File: src/rtl/uart_tx_if.sv
// Byte handshake and serial-line bundle for uart_transmitter.
// The master drives requests and the transmitter returns status.
interface uart_tx_if;
    logic       tx_start;
    logic [7:0] tx_data;
    logic       tx;
    logic       tx_busy;
    logic       tx_done;

    modport master (output tx_start, output tx_data, input tx, input tx_busy, input tx_done);
    modport slave  (input tx_start, input tx_data, output tx, output tx_busy, output tx_done);
endinterface

File: src/rtl/uart_transmitter.sv
// 8N1 UART transmitter; every state lasts CLKS_PER_BIT clocks.
// Optional macro UART_TX_PARITY_EN inserts an even-parity bit between the data bits and the stop bit.
//
// state    | meaning
// S_IDLE   | line high, waiting for tx_start
// S_START  | start bit (low)
// S_DATA   | data bits, LSB first
// S_PARITY | even parity bit (UART_TX_PARITY_EN only)
// S_STOP   | stop bit (high)
module uart_transmitter #(
    parameter int CLKS_PER_BIT = 68
) (
    input  logic     clk,
    input  logic     rst,
    uart_tx_if.slave bus
);
    localparam int CW = (CLKS_PER_BIT > 1) ? $clog2(CLKS_PER_BIT) : 1;
    localparam logic [CW-1:0] RELOAD = CW'(CLKS_PER_BIT - 1);

`ifdef UART_TX_PARITY_EN
    typedef enum logic [2:0] {S_IDLE, S_START, S_DATA, S_PARITY, S_STOP} state_e;
`else
    typedef enum logic [1:0] {S_IDLE, S_START, S_DATA, S_STOP} state_e;
`endif

    state_e        state_q, state_d;
    logic [CW-1:0] cnt_q, cnt_d;
    logic [2:0]    idx_q, idx_d;
    logic [7:0]    shreg_q, shreg_d;
    logic          tx_q, tx_d;
    logic          busy_q, busy_d;
    logic          done_q, done_d;
    logic          last_cycle;

    assign last_cycle = (cnt_q == '0);

    always_ff @(posedge clk) begin
        if (rst) begin
            state_q <= S_IDLE;
            cnt_q   <= '0;
            idx_q   <= '0;
            shreg_q <= '0;
            tx_q    <= 1'b1;
            busy_q  <= 1'b0;
            done_q  <= 1'b0;
        end else begin
            state_q <= state_d;
            cnt_q   <= cnt_d;
            idx_q   <= idx_d;
            shreg_q <= shreg_d;
            tx_q    <= tx_d;
            busy_q  <= busy_d;
            done_q  <= done_d;
        end
    end

    // Outputs are computed one cycle ahead so tx/tx_busy/tx_done come straight from flops.
    always_comb begin
        state_d = state_q;
        cnt_d   = cnt_q;
        idx_d   = idx_q;
        shreg_d = shreg_q;
        tx_d    = tx_q;
        busy_d  = busy_q;
        done_d  = 1'b0;

        if (state_q != S_IDLE) begin
            cnt_d = last_cycle ? RELOAD : (cnt_q - CW'(1));
        end

        case (state_q)
            S_IDLE: begin
                tx_d   = 1'b1;
                busy_d = 1'b0;
                if (bus.tx_start) begin
                    shreg_d = bus.tx_data;
                    state_d = S_START;
                    tx_d    = 1'b0;
                    busy_d  = 1'b1;
                    cnt_d   = RELOAD;
                    idx_d   = '0;
                end
            end
            S_START: begin
                if (last_cycle) begin
                    state_d = S_DATA;
                    tx_d    = shreg_q[0];
                    idx_d   = '0;
                end
            end
            S_DATA: begin
                if (last_cycle) begin
                    if (idx_q == 3'd7) begin
`ifdef UART_TX_PARITY_EN
                        state_d = S_PARITY;
                        tx_d    = ^shreg_q;
`else
                        state_d = S_STOP;
                        tx_d    = 1'b1;
`endif
                    end else begin
                        idx_d = idx_q + 3'd1;
                        tx_d  = shreg_q[idx_q + 3'd1];
                    end
                end
            end
`ifdef UART_TX_PARITY_EN
            S_PARITY: begin
                if (last_cycle) begin
                    state_d = S_STOP;
                    tx_d    = 1'b1;
                end
            end
`endif
            S_STOP: begin
                if (last_cycle) begin
                    state_d = S_IDLE;
                    tx_d    = 1'b1;
                    busy_d  = 1'b0;
                    done_d  = 1'b1;
                    idx_d   = '0;
                    cnt_d   = '0;
                end
            end
            default: begin
                state_d = S_IDLE;
                tx_d    = 1'b1;
                busy_d  = 1'b0;
            end
        endcase
    end

    assign bus.tx      = tx_q;
    assign bus.tx_busy = busy_q;
    assign bus.tx_done = done_q;
endmodule

File: src/flat_wrapper.sv
// flat-port wrapper written by rule: the top's interface ports become plain ports
module uart_transmitter_flat 
#(
    parameter int CLKS_PER_BIT = 68
)
  (clk, rst, bus_tx_start, bus_tx_data, bus_tx, bus_tx_busy, bus_tx_done);
  uart_tx_if bus_i ();
  input  logic clk;
  input  logic rst;
  input wire logic [$bits(bus_i.tx_start)-1:0] bus_tx_start;
  input wire logic [$bits(bus_i.tx_data)-1:0] bus_tx_data;
  output wire logic [$bits(bus_i.tx)-1:0] bus_tx;
  output wire logic [$bits(bus_i.tx_busy)-1:0] bus_tx_busy;
  output wire logic [$bits(bus_i.tx_done)-1:0] bus_tx_done;
  assign bus_i.tx_start = bus_tx_start;
  assign bus_i.tx_data = bus_tx_data;
  assign bus_tx = bus_i.tx;
  assign bus_tx_busy = bus_i.tx_busy;
  assign bus_tx_done = bus_i.tx_done;
  uart_transmitter #(.CLKS_PER_BIT(CLKS_PER_BIT)) u_core (.clk(clk), .rst(rst), .bus(bus_i));
endmodule
File: config.mk
export PLATFORM = ihp-sg13g2
export DESIGN_NAME = uart_transmitter_flat
export DESIGN_NICKNAME = d
export VERILOG_FILES = /design/src/rtl/uart_tx_if.sv /design/src/rtl/uart_transmitter.sv /design/src/flat_wrapper.sv
export SDC_FILE = /design/constraint.sdc
export NUM_CORES = 1
export LEC_CHECK = 0
export ABC_AREA = 1
export BUFFER_PORTS_ARGS = -buffer_cell sg13g2_buf_2
export CAP_MARGIN = 15
export CORE_MARGIN = 35
export CORE_UTILIZATION = 30
export CTS_BUF_LIST = sg13g2_buf_2
export DETAILED_ROUTE_END_ITERATION = 10
export GPL_TIMING_DRIVEN = 0
export SYNTH_ARGS = -nofsm -noshare
export SYNTH_HDL_FRONTEND = slang
export SYNTH_SLANG_ARGS = --single-unit
File: constraint.sdc
create_clock -name clk -period 2.8 [get_ports clk]
set_input_delay 0.28 -clock clk [delete_from_list [all_inputs] [get_ports clk]]
set_output_delay 0.28 -clock clk [all_outputs]
set_load 0.01 [all_outputs]
==> results of run 1 <==
worst max-delay path, cell delays in order (launching register included):
cell and delay [ps]:
dfrbpq_1 220, nor2_2 70, nand3_1 130, nor2b_2 130
nand2_1 80, inv_2 60, nand2b_1 140, nand3_1 60
a21oi_1 60
sequential cells by signal, summed over array words and instances, names as in the netlist:
| signal | count |
|---|---|
| u_core.shreg_q | 8 |
| u_core.bus.tx_done | 1 |
| u_core.bus.tx_busy | 1 |
| u_core.cnt_q | 7 |
| u_core.state_q | 2 |
| u_core.bus.tx | 1 |
| u_core.idx_q | 3 |
cells in the mapped netlist:
master,instances
nand3_1,10
xnor2_1,1
xor2_1,1
nand2_2,3
nand2b_1,4
nand4_1,1
nor2_2,2
nor3_1,5
nor2b_1,2
nor2_1,11
nand3b_1,2
inv_2,2
a21oi_1,22
dfrbpq_1,23
nor2b_2,1
o21ai_1,14
buf_1,4
nand2_1,24
tiehi,1
inv_1,21
power by group:
| part | internal (µW) | switching (µW) |
|---|---|---|
| Combinational | 92.3 | 150 |
| Sequential | 534 | 33.3 |
| Clock | 36.9 | 68.6 |
| Total | 663 | 252 |
cells in the final DEF, fill, tap and decap left out:
cell type	Yosys	final
o21ai_1	14	14
nor2b_1	2	2
nor2_1	11	11
buf_2	0	18
nor2_2	2	2
xor2_1	1	1
nor3_1	5	5
inv_2	2	2
xnor2_1	1	1
inv_1	21	22
buf_1	4	8
nand4_1	1	1
tiehi	1	23
nand2b_1	4	4
nand2_1	24	24
nand3b_1	2	2
a21oi_1	22	22
dfrbpq_1	23	23
nand2_2	3	3
nand3_1	10	10
nor2b_2	1	1
how the worst min path moves through the flow:
stage	endpoint	slack [ps]	cells past startpoint
floorplan	u_core.shreg_q[1]$_SDFFE_PP0P_	270	2
CTS	u_core.bus.tx$_SDFFE_PP1P_	260	3
global route	u_core.bus.tx$_SDFFE_PP1P_	250	3
global placement	u_core.shreg_q[3]$_SDFFE_PP0P_	280	2
detailed placement	u_core.shreg_q[4]$_SDFFE_PP0P_	290	2
finish	u_core.bus.tx$_SDFFE_PP1P_	270	3
through the flow:
stage / total power [µW] / instances / area (µm²) / utilization
finish: 914.8 / 199 / 2553 / 0.3764
global route: 966.9 / 199 / 2553 / 0.3764
CTS: 923.0 / 199 / 2553 / 0.3764
detailed placement: 820.5 / 193 / 2502 / 0.3689
global placement: 806.8 / 189 / 2473 / 0.3646
floorplan: 750.5 / 176 / 2355 / -
cells by family after synthesis:
logic type,synth area share
and+or+nand+nor,0.2496
buffers and inverters,0.07190
AOI/OAI and AO/OA,0.1488
other,0.003306
xor gates and xnor gates,0.01322
DFF,0.5132
metal layers:
layer,part of all wire,up-vias,track usage
Metal5,0,-,0
Metal3,0.44,21,0.03699
Metal2,0.53,421,0.05176
Metal1,-,581,-
Metal4,0.024,0,0
layout make-up:
| type | instances | area (µm²) |
|---|---|---|
| fill | 448 | 4229 |
| multi-input combinational | 103 | 903.6 |
| timing repair buffer | 17 | 147.0 |
| inverter | 23 | 128.8 |
| clock buffer | 5 | 45.36 |
| sequential | 23 | 1127 |
| clock inverter | 1 | 5.443 |
| buffer | 4 | 29.03 |
| tie | 23 | 166.9 |
==> flow_metrics.env, run 1 <==
export IMPL_status="finished, final reports clean"
export IMPL_cts_tree="done"
export IMPL_synth_largest_area_cell="dfrbpq_1"
export IMPL_nWellTaps=0
export IMPL_pre_cts_ws_ps=1700
export IMPL_cts_resized=0
export IMPL_totalWireLength_um=3782
export IMPL_start_util=0.3237
export IMPL_grt_pass1_wl_um=5918
export IMPL_drt_pass1_iterations=4
export IMPL_numCtsBuffers=5
export IMPL_final_antenna_net_count=0
export IMPL_vias=1023
export IMPL_num_rows=21
export IMPL_setup_viol=0
export IMPL_synth_area_leaders="dfrbpq_1 (51%), a21oi_1 (9.1%), nand2_1 (7.9%)"
export IMPL_rr_worst_depth=8
export IMPL_nets=211
export IMPL_synth_cells=154
export IMPL_drv_fanout=0
export IMPL_drive_above_1_share=0.1307
export IMPL_design_die_area_um2=24190
export IMPL_die_x_um=155.5
export IMPL_dr_wl_metal3_um=1680
export IMPL_crit_end="u_core.bus.tx_busy$_SDFFE_PP0P_"
export IMPL_grt_max_degree=9
export IMPL_p_per_area_nw_per_um2=358.3
export IMPL_ys_ff_latch=23
export IMPL_start_kind="register"
export IMPL_holdBufCountCts=0
export IMPL_synth_seq_area_share=0.5132
export IMPL_maxSlewHeadroom=0.9212
export IMPL_cp_max_fo=5
export IMPL_syn_avg_cell_area_um2=14.26
export IMPL_crit_start="u_core.cnt_q[0]$_SDFF_PP0_"
export IMPL_via_per_inst=5.141
export IMPL_clk_path_buf_depth=2
export IMPL_reg2reg_slack_ps=1720
export IMPL_grt_overflow=0
export IMPL_ys_types=20
export IMPL_first_iter_violations=59
export IMPL_cp_end_kind="register"
export IMPL_hold_path_class="in2reg"
export IMPL_maxCapViolCount=0
export IMPL_ir_worst_vdd_mv=6.926
export IMPL_n_antenna_cell=0
export IMPL_htreeDepth=2
export IMPL_portBuffers=13
export IMPL_coreArea_um2=6782
export IMPL_gr_usage_all_layers=0.02182
export IMPL_rsz0062_at_grt="false"
export IMPL_insertion_delay_ps=200
export IMPL_clkSinkCount=23
export IMPL_finalMaxSlewViolations=0
export IMPL_fin_hold_ws_ps=269.5
export IMPL_reg2reg_from="u_core.cnt_q[0]$_SDFF_PP0_"
export IMPL_period_minus_slack_ps=1084
export IMPL_wl_per_cell_um=19.01
export IMPL_grt_antenna_before_repair=0
export IMPL_finalSetupTns_ps=0
export IMPL_dp_hpwl_um=3067
export IMPL_setup_slack_ps=1716
export IMPL_cp_required_ps=2890
export IMPL_dr_wl_metal4_um=89
export IMPL_finClkSkew_ps=4.325
export IMPL_postCtsSetupRepairBufs=0
export IMPL_power_leakage_uw=0.2697
export IMPL_rr_endpoint="u_core.bus.tx_busy$_SDFFE_PP0P_"
export IMPL_period_share=0.3871
export IMPL_arrival_ps=1170
export IMPL_fp_dieH_um=155.5
export IMPL_critical_path_class="reg2reg"
export IMPL_grt_pass1_vias=1014
export IMPL_path_clk_slew_ps=70
export IMPL_synth_top_area_frac=0.5132
export IMPL_area_growth_pct=16.28
export IMPL_hold_start="rst"
export IMPL_fmax_mhz=922.6
export IMPL_tightest_slew_ps=197.7
export IMPL_yosys_warnings=1
export IMPL_gp_congestion=0.4767
export IMPL_cts_root_buffer="buf_2"
export IMPL_drcViolationCount=0
export IMPL_hold_viol_final=0
export IMPL_wl_metal2_um=2012
export IMPL_num_io_pins=14
export IMPL_synth_area_um2=2195
Note: power is estimated with default switching activity, not from simulation.
==> run 2, diff against run 1 <==
Clock period 2.8 ns to 0.9 ns, I/O delays scaled along.
==> flow_metrics.env, run 2 (synthesis results as in run 1) <==
export IMPL_n_antenna_cell=0
export IMPL_drcViolationCount=0
export IMPL_largest_reg_flops=8
export IMPL_arrival_ps=1090
export IMPL_dp_hpwl_um=3067
export IMPL_tightest_slew_ps=205.3
export IMPL_final_cell_mix="tiehi (23), inv_1 (21), nand2_1 (21)"
export IMPL_place_area_um2=2502
export IMPL_drive_above_1_share=0.2275
export IMPL_maxSlewHeadroom=0.9181
export IMPL_cpPeakStageDelay_ps=200
export IMPL_period_share=1.119
export IMPL_num_io_pins=14
export IMPL_violations="negative setup slack"
export IMPL_vias=1066
export IMPL_clkSinkCount=23
export IMPL_grt_pass1_wl_um=6228
export IMPL_critical_path_class="reg2reg"
export IMPL_power_leakage_uw=0.2591
export IMPL_portBuffers=13
export IMPL_p_per_area_nw_per_um2=1138
export IMPL_htreeDepth=2
export IMPL_clk_path_buf_depth=2
export IMPL_top_regs="u_core.shreg_q: 8 flops, u_core.cnt_q: 7 flops, u_core.idx_q: 3 flops"
export IMPL_critPathTopFamily="simple AND/OR/NAND/NOR gates"
export IMPL_grt_antenna_before_repair=0
export IMPL_path_clk_slew_ps=70
export IMPL_final_antenna_net_count=0
export IMPL_rsz0062_at_grt="true"
export IMPL_ir_worst_vdd_mv=7.576
export IMPL_cts_tree="done"
export IMPL_drt_pass1_iterations=4
export IMPL_finClkSkew_ps=4.825
export IMPL_start_util=0.3237
export IMPL_fin_hold_ws_ps=78.91
export IMPL_fmax_mhz=993.1
export IMPL_pre_cts_ws_ps=-172.5
export IMPL_maxCapViolCount=0
export IMPL_period_minus_slack_ps=1007
export IMPL_coreArea_um2=6782
export IMPL_area_growth_pct=25.95
export IMPL_die_x_um=155.5
export IMPL_status="complete, but fails checks"
export IMPL_slowest_stage="dfrbpq_2"
export IMPL_regMostFlops="u_core.shreg_q"
export IMPL_cts_root_buffer="buf_2"
export IMPL_drv_fanout=0
export IMPL_via_per_inst=5.052
export IMPL_hold_end="u_core.bus.tx$_SDFFE_PP1P_"
export IMPL_gr_usage_all_layers=0.02299
export IMPL_cp_end_kind="register"
export IMPL_cp_max_fo=3
export IMPL_gp_congestion=0.4767
export IMPL_finalMaxSlewViolations=0
export IMPL_cp_cell_sequence="nor2_2 > nand3_1 > nor2b_2 > buf_1 > nand3b_1 > nand2b_1 > a21oi_1"
export IMPL_setup_viol=22
export IMPL_rr_endpoint="u_core.cnt_q[5]$_SDFF_PP0_"
export IMPL_rr_worst_depth=7
export IMPL_worstHoldPathCells=3
export IMPL_wl_per_cell_um=19.77
export IMPL_hold_start="rst"
export IMPL_post_route_util=0.4077
export IMPL_setup_slack_ps=-106.9
export IMPL_design_area_um2=2765
export IMPL_nets=223
export IMPL_critPathBufInv=1
export IMPL_fp_dieH_um=155.5
export IMPL_insertion_delay_ps=200
export IMPL_start_kind="register"
export IMPL_nWellTaps=0
export IMPL_cp_required_ps=980
export IMPL_numCtsBuffers=5
export IMPL_reg2reg_from="u_core.cnt_q[0]$_SDFF_PP0_"
export IMPL_grt_pass1_vias=1048
export IMPL_totalWireLength_um=4172
export IMPL_hold_viol_final=0
export IMPL_first_iter_violations=54
export IMPL_design_die_area_um2=24190
export IMPL_layout_commonest_cell="tiehi"
export IMPL_hold_path_class="in2reg"
export IMPL_num_rows=21
export IMPL_reg2reg_slack_ps=-110
export IMPL_grt_overflow=0
export IMPL_grt_max_degree=9
run 2: cell types whose count changed in the layout (fill, tap and decap cells not counted), sizes merged:
cell / change
buf: +12
run 2: how the worst max path moves through the flow:
stage	start	endpoint	slack, ps	cells past startpoint
after CTS	u_core.cnt_q[0]$_SDFF_PP0_	u_core.bus.tx_busy$_SDFFE_PP0P_	-90	8
after global placement	u_core.cnt_q[0]$_SDFF_PP0_	u_core.bus.tx_busy$_SDFFE_PP0P_	-150	8
after global routing	u_core.cnt_q[0]$_SDFF_PP0_	u_core.idx_q[1]$_SDFFE_PP0P_	-190	8
after detailed placement	u_core.state_q[0]$_SDFFE_PP0P_	u_core.cnt_q[5]$_SDFF_PP0_	-170	6
after floorplan	u_core.cnt_q[0]$_SDFF_PP0_	u_core.idx_q[1]$_SDFFE_PP0P_	20	8
final	u_core.cnt_q[0]$_SDFF_PP0_	u_core.cnt_q[5]$_SDFF_PP0_	-110	7
run 2: metal layers:
layer   global-route usage  routed length (µm)  vias up
Metal2             0.05764                2333      446
Metal1                   -                   -      604
Metal4                   0                 105        0
Metal3             0.03655                1732       16
Metal5                   0                   0        -
run 2: report_power, final:
group	internal, µW	total [µW]	switching [µW]
combinational	466	1040	579
sequential	1670	1770	101
clock	115	329	215
total	2250	3150	894
run 2: area by class of cell:
cell class	count	area, µm²
clock buffers	5	45.36
inverters	23	130.6
multi-input cells	103	952.6
plain buffers	4	47.17
tie cells	23	166.9
clock inverters	1	5.443
repair buffers	29	281.2
flip-flops and latches	23	1136
fillers	442	4017
run 2: timing repair:
action / 4_1_cts / 5_1_grt
setup buffers: 10 / 3
resized for setup: 17 / 11
hold buffers: 0 / 0
pin swaps: 3 / 4
setup endpoints to repair: 21 / 21
run 2: stage by stage:
stage	power, µW	instances	TNS, ps
after CTS	3038	209	-823.7
after global routing	3317	211	-2655
after global placement	2510	189	-1544
after floorplan	2335	176	0
final	3148	211	-1065
after detailed placement	2553	193	-2600
run 2: worst reg2reg max path: cells and delay by family (launching register included):
kind                   cells  stage delay, ps
and+or+nand+nor            5             510
buffers and inverters      1             100
AOI/OAI and AO/OA          1              70
DFF                        1             200
==> run 3, diff against run 2 <==
Settings changed: CORE_UTILIZATION 30 to 53, PLACE_DENSITY from default to 0.78, SLEW_MARGIN from default to 25.
==> flow_metrics.env, run 3 (synthesis results as in run 1) <==
export IMPL_pre_cts_ws_ps=-144.5
export IMPL_layout_commonest_cell="tiehi"
export IMPL_dr_wl_metal3_um=1763
export IMPL_highest_signal_layer="Metal4"
export IMPL_clkSinkCount=23
export IMPL_drive_above_1_share=0.2454
export IMPL_grt_pass1_wl_um=6559
export IMPL_start_util=0.5644
export IMPL_post_route_util=0.7267
export IMPL_totalWireLength_um=4377
export IMPL_dr_wl_metal4_um=316
export IMPL_crit_top_cell="buf_1"
export IMPL_regMostFlops="u_core.shreg_q"
export IMPL_final_cell_mix="tiehi (23), inv_1 (21), buf_1 (21)"
export IMPL_clk_path_buf_depth=2
export IMPL_via_per_inst=5.407
export IMPL_grt_pass1_vias=1083
export IMPL_p_per_area_nw_per_um2=1149
export IMPL_tightest_slew_ps=193.2
export IMPL_fill_cells=180
export IMPL_comb_power_share=0.349
export IMPL_rsz0062_at_grt="true"
export IMPL_drcViolationCount=0
export IMPL_drv_fanout=0
export IMPL_nWellTaps=0
export IMPL_die_x_um=134.4
export IMPL_numCtsBuffers=5
export IMPL_top_regs="u_core.shreg_q: 8 flops, u_core.cnt_q: 7 flops, u_core.idx_q: 3 flops"
export IMPL_dp_hpwl_um=3161
export IMPL_cpPeakStageDelay_ps=210
export IMPL_num_io_pins=14
export IMPL_htreeDepth=2
export IMPL_power_leakage_uw=0.08261
export IMPL_arrival_ps=1140
export IMPL_period_share=1.166
export IMPL_coreArea_um2=3890
export IMPL_design_die_area_um2=18050
export IMPL_final_antenna_net_count=0
export IMPL_gr_usage_all_layers=0.03278
export IMPL_setup_viol=14
export IMPL_switching_share=0.2958
export IMPL_violations="negative setup slack"
export IMPL_cts_root_buffer="buf_2"
export IMPL_cp_cell_sequence="nor2_2 > nand3_1 > nor2b_2 > buf_1 > nand3b_1 > buf_1 > nand2_1 > a21oi_1"
export IMPL_finalMaxSlewViolations=0
export IMPL_cts_tree="done"
export IMPL_wl_metal2_um=2296
export IMPL_grt_max_degree=9
export IMPL_fmax_mhz=953.0
export IMPL_maxSlewHeadroom=0.9230
export IMPL_status="complete, but fails checks"
export IMPL_n_antenna_cell=0
export IMPL_maxCapViolCount=0
export IMPL_start_kind="register"
export IMPL_insertion_delay_ps=210
export IMPL_grt_antenna_before_repair=0
export IMPL_holdBufCountCts=0
export IMPL_finClkSkew_ps=18.08
export IMPL_slowest_stage="dfrbpq_2"
export IMPL_finalPower_uw=3248
export IMPL_hold_path_class="in2reg"
export IMPL_fin_hold_ws_ps=78.55
export IMPL_nets=228
export IMPL_area_growth_pct=28.76
export IMPL_critPathTopFamily="simple AND/OR/NAND/NOR gates"
export IMPL_vias=1168
export IMPL_hold_viol_final=0
export IMPL_p_sw_uw=960.9
export IMPL_fp_dieH_um=134.4
export IMPL_ir_worst_vdd_mv=11.27
export IMPL_grt_overflow=0
export IMPL_wl_per_cell_um=20.26
export IMPL_critical_path_class="reg2reg"
export IMPL_p_clk_frac=0.106
export IMPL_cp_max_fo=4
export IMPL_multiInputGateArea_um2=976.1
export IMPL_path_clk_slew_ps=80
export IMPL_gp_congestion=0.4901
export IMPL_critPathBufInv=2
export IMPL_first_iter_violations=92
export IMPL_setup_slack_ps=-149.4
export IMPL_seq_area_um2=1136
export IMPL_internal_power_uw=2287
export IMPL_cp_end_kind="register"
export IMPL_period_minus_slack_ps=1049
export IMPL_num_rows=16
export IMPL_drt_pass1_iterations=4
export IMPL_portBuffers=13
export IMPL_p_seq_frac=0.544
export IMPL_cp_required_ps=990
export IMPL_largest_reg_flops=8
==> run 3: changes by cell type in the layout (fill, tap and decap cells not counted), sizes merged <==
cell,before,now
buf,38,43
==> run 3: layer usage <==
metal / global-route usage / up-vias
Metal1: - / 614
Metal2: 0.08572 / 501
Metal3: 0.04912 / 53
Metal4: 0.0002514 / 0
Metal5: 0 / -
==> run 3: repair_timing <==
item                                    4_1_cts  5_1_grt
pin swaps                                     3        5
hold endpoints to repair                      0        0
setup buffers                                12        5
endpoints found under the setup margin       21       21
gates resized for setup                      14       19
==> run 3: per-stage QoR <==
step	instances	TNS, ps	instance area [µm²]
6_report	216	-1240	2827
3_3_place_gp	189	-1214	2473
5_1_grt	216	-2454	2827
4_1_cts	211	-906.4	2682
2_1_floorplan	176	0	2355
3_5_place_dp	193	-2477	2502
==> run 3: layout make-up <==
| cell class | count | share of cell area |
|---|---|---|
| Tie cell | 23 | 0.05905 |
| Sequential cell | 23 | 0.4018 |
| Inverter | 23 | 0.04750 |
| Clock inverter | 1 | 0.001926 |
| Multi-Input combinational cell | 103 | 0.3453 |
| Timing Repair Buffer | 34 | 0.1117 |
| Clock buffer | 5 | 0.01605 |
| Buffer | 4 | 0.01669 |
==> run 3: power by group through the flow <==
| stage | Clock, µW | Combinational (µW) | Sequential (µW) |
|---|---|---|---|
| 3_3_place_gp | 0 | 706 | 1780 |
| 3_5_place_dp | 0 | 761 | 1790 |
| 4_1_cts | 346 | 925 | 1770 |
| 5_1_grt | 384 | 1240 | 1780 |
| 2_1_floorplan | 0 | 563 | 1770 |
| 6_report | 345 | 1140 | 1770 |
==> run 3: final timing paths <==
| path | slack (ps) | startpoint | cells after the start | endpoint |
|---|---|---|---|---|
| worst max-delay path | -150 | u_core.cnt_q[0]$_SDFF_PP0_ | 8 | u_core.cnt_q[6]$_SDFF_PP0_ |
| worst min-delay path | 80 | bus_tx_data[2] | 3 | u_core.shreg_q[2]$_SDFFE_PP0P_ |
| worst max register to register | -150 | u_core.cnt_q[0]$_SDFF_PP0_ | 8 | u_core.cnt_q[6]$_SDFF_PP0_ |
| worst min register to register | 300 | u_core.shreg_q[7]$_SDFFE_PP0P_ | 2 | u_core.shreg_q[7]$_SDFFE_PP0P_ |
==> run 3: worst register-to-register path: cells and delay by family, from the launching register on <==
kind,cells,stage delay [ps]
AO/OA/AOI/OAI,1,80
AND/OR/NAND/NOR,5,450
flip-flops,1,210
buffers and inverters,2,190
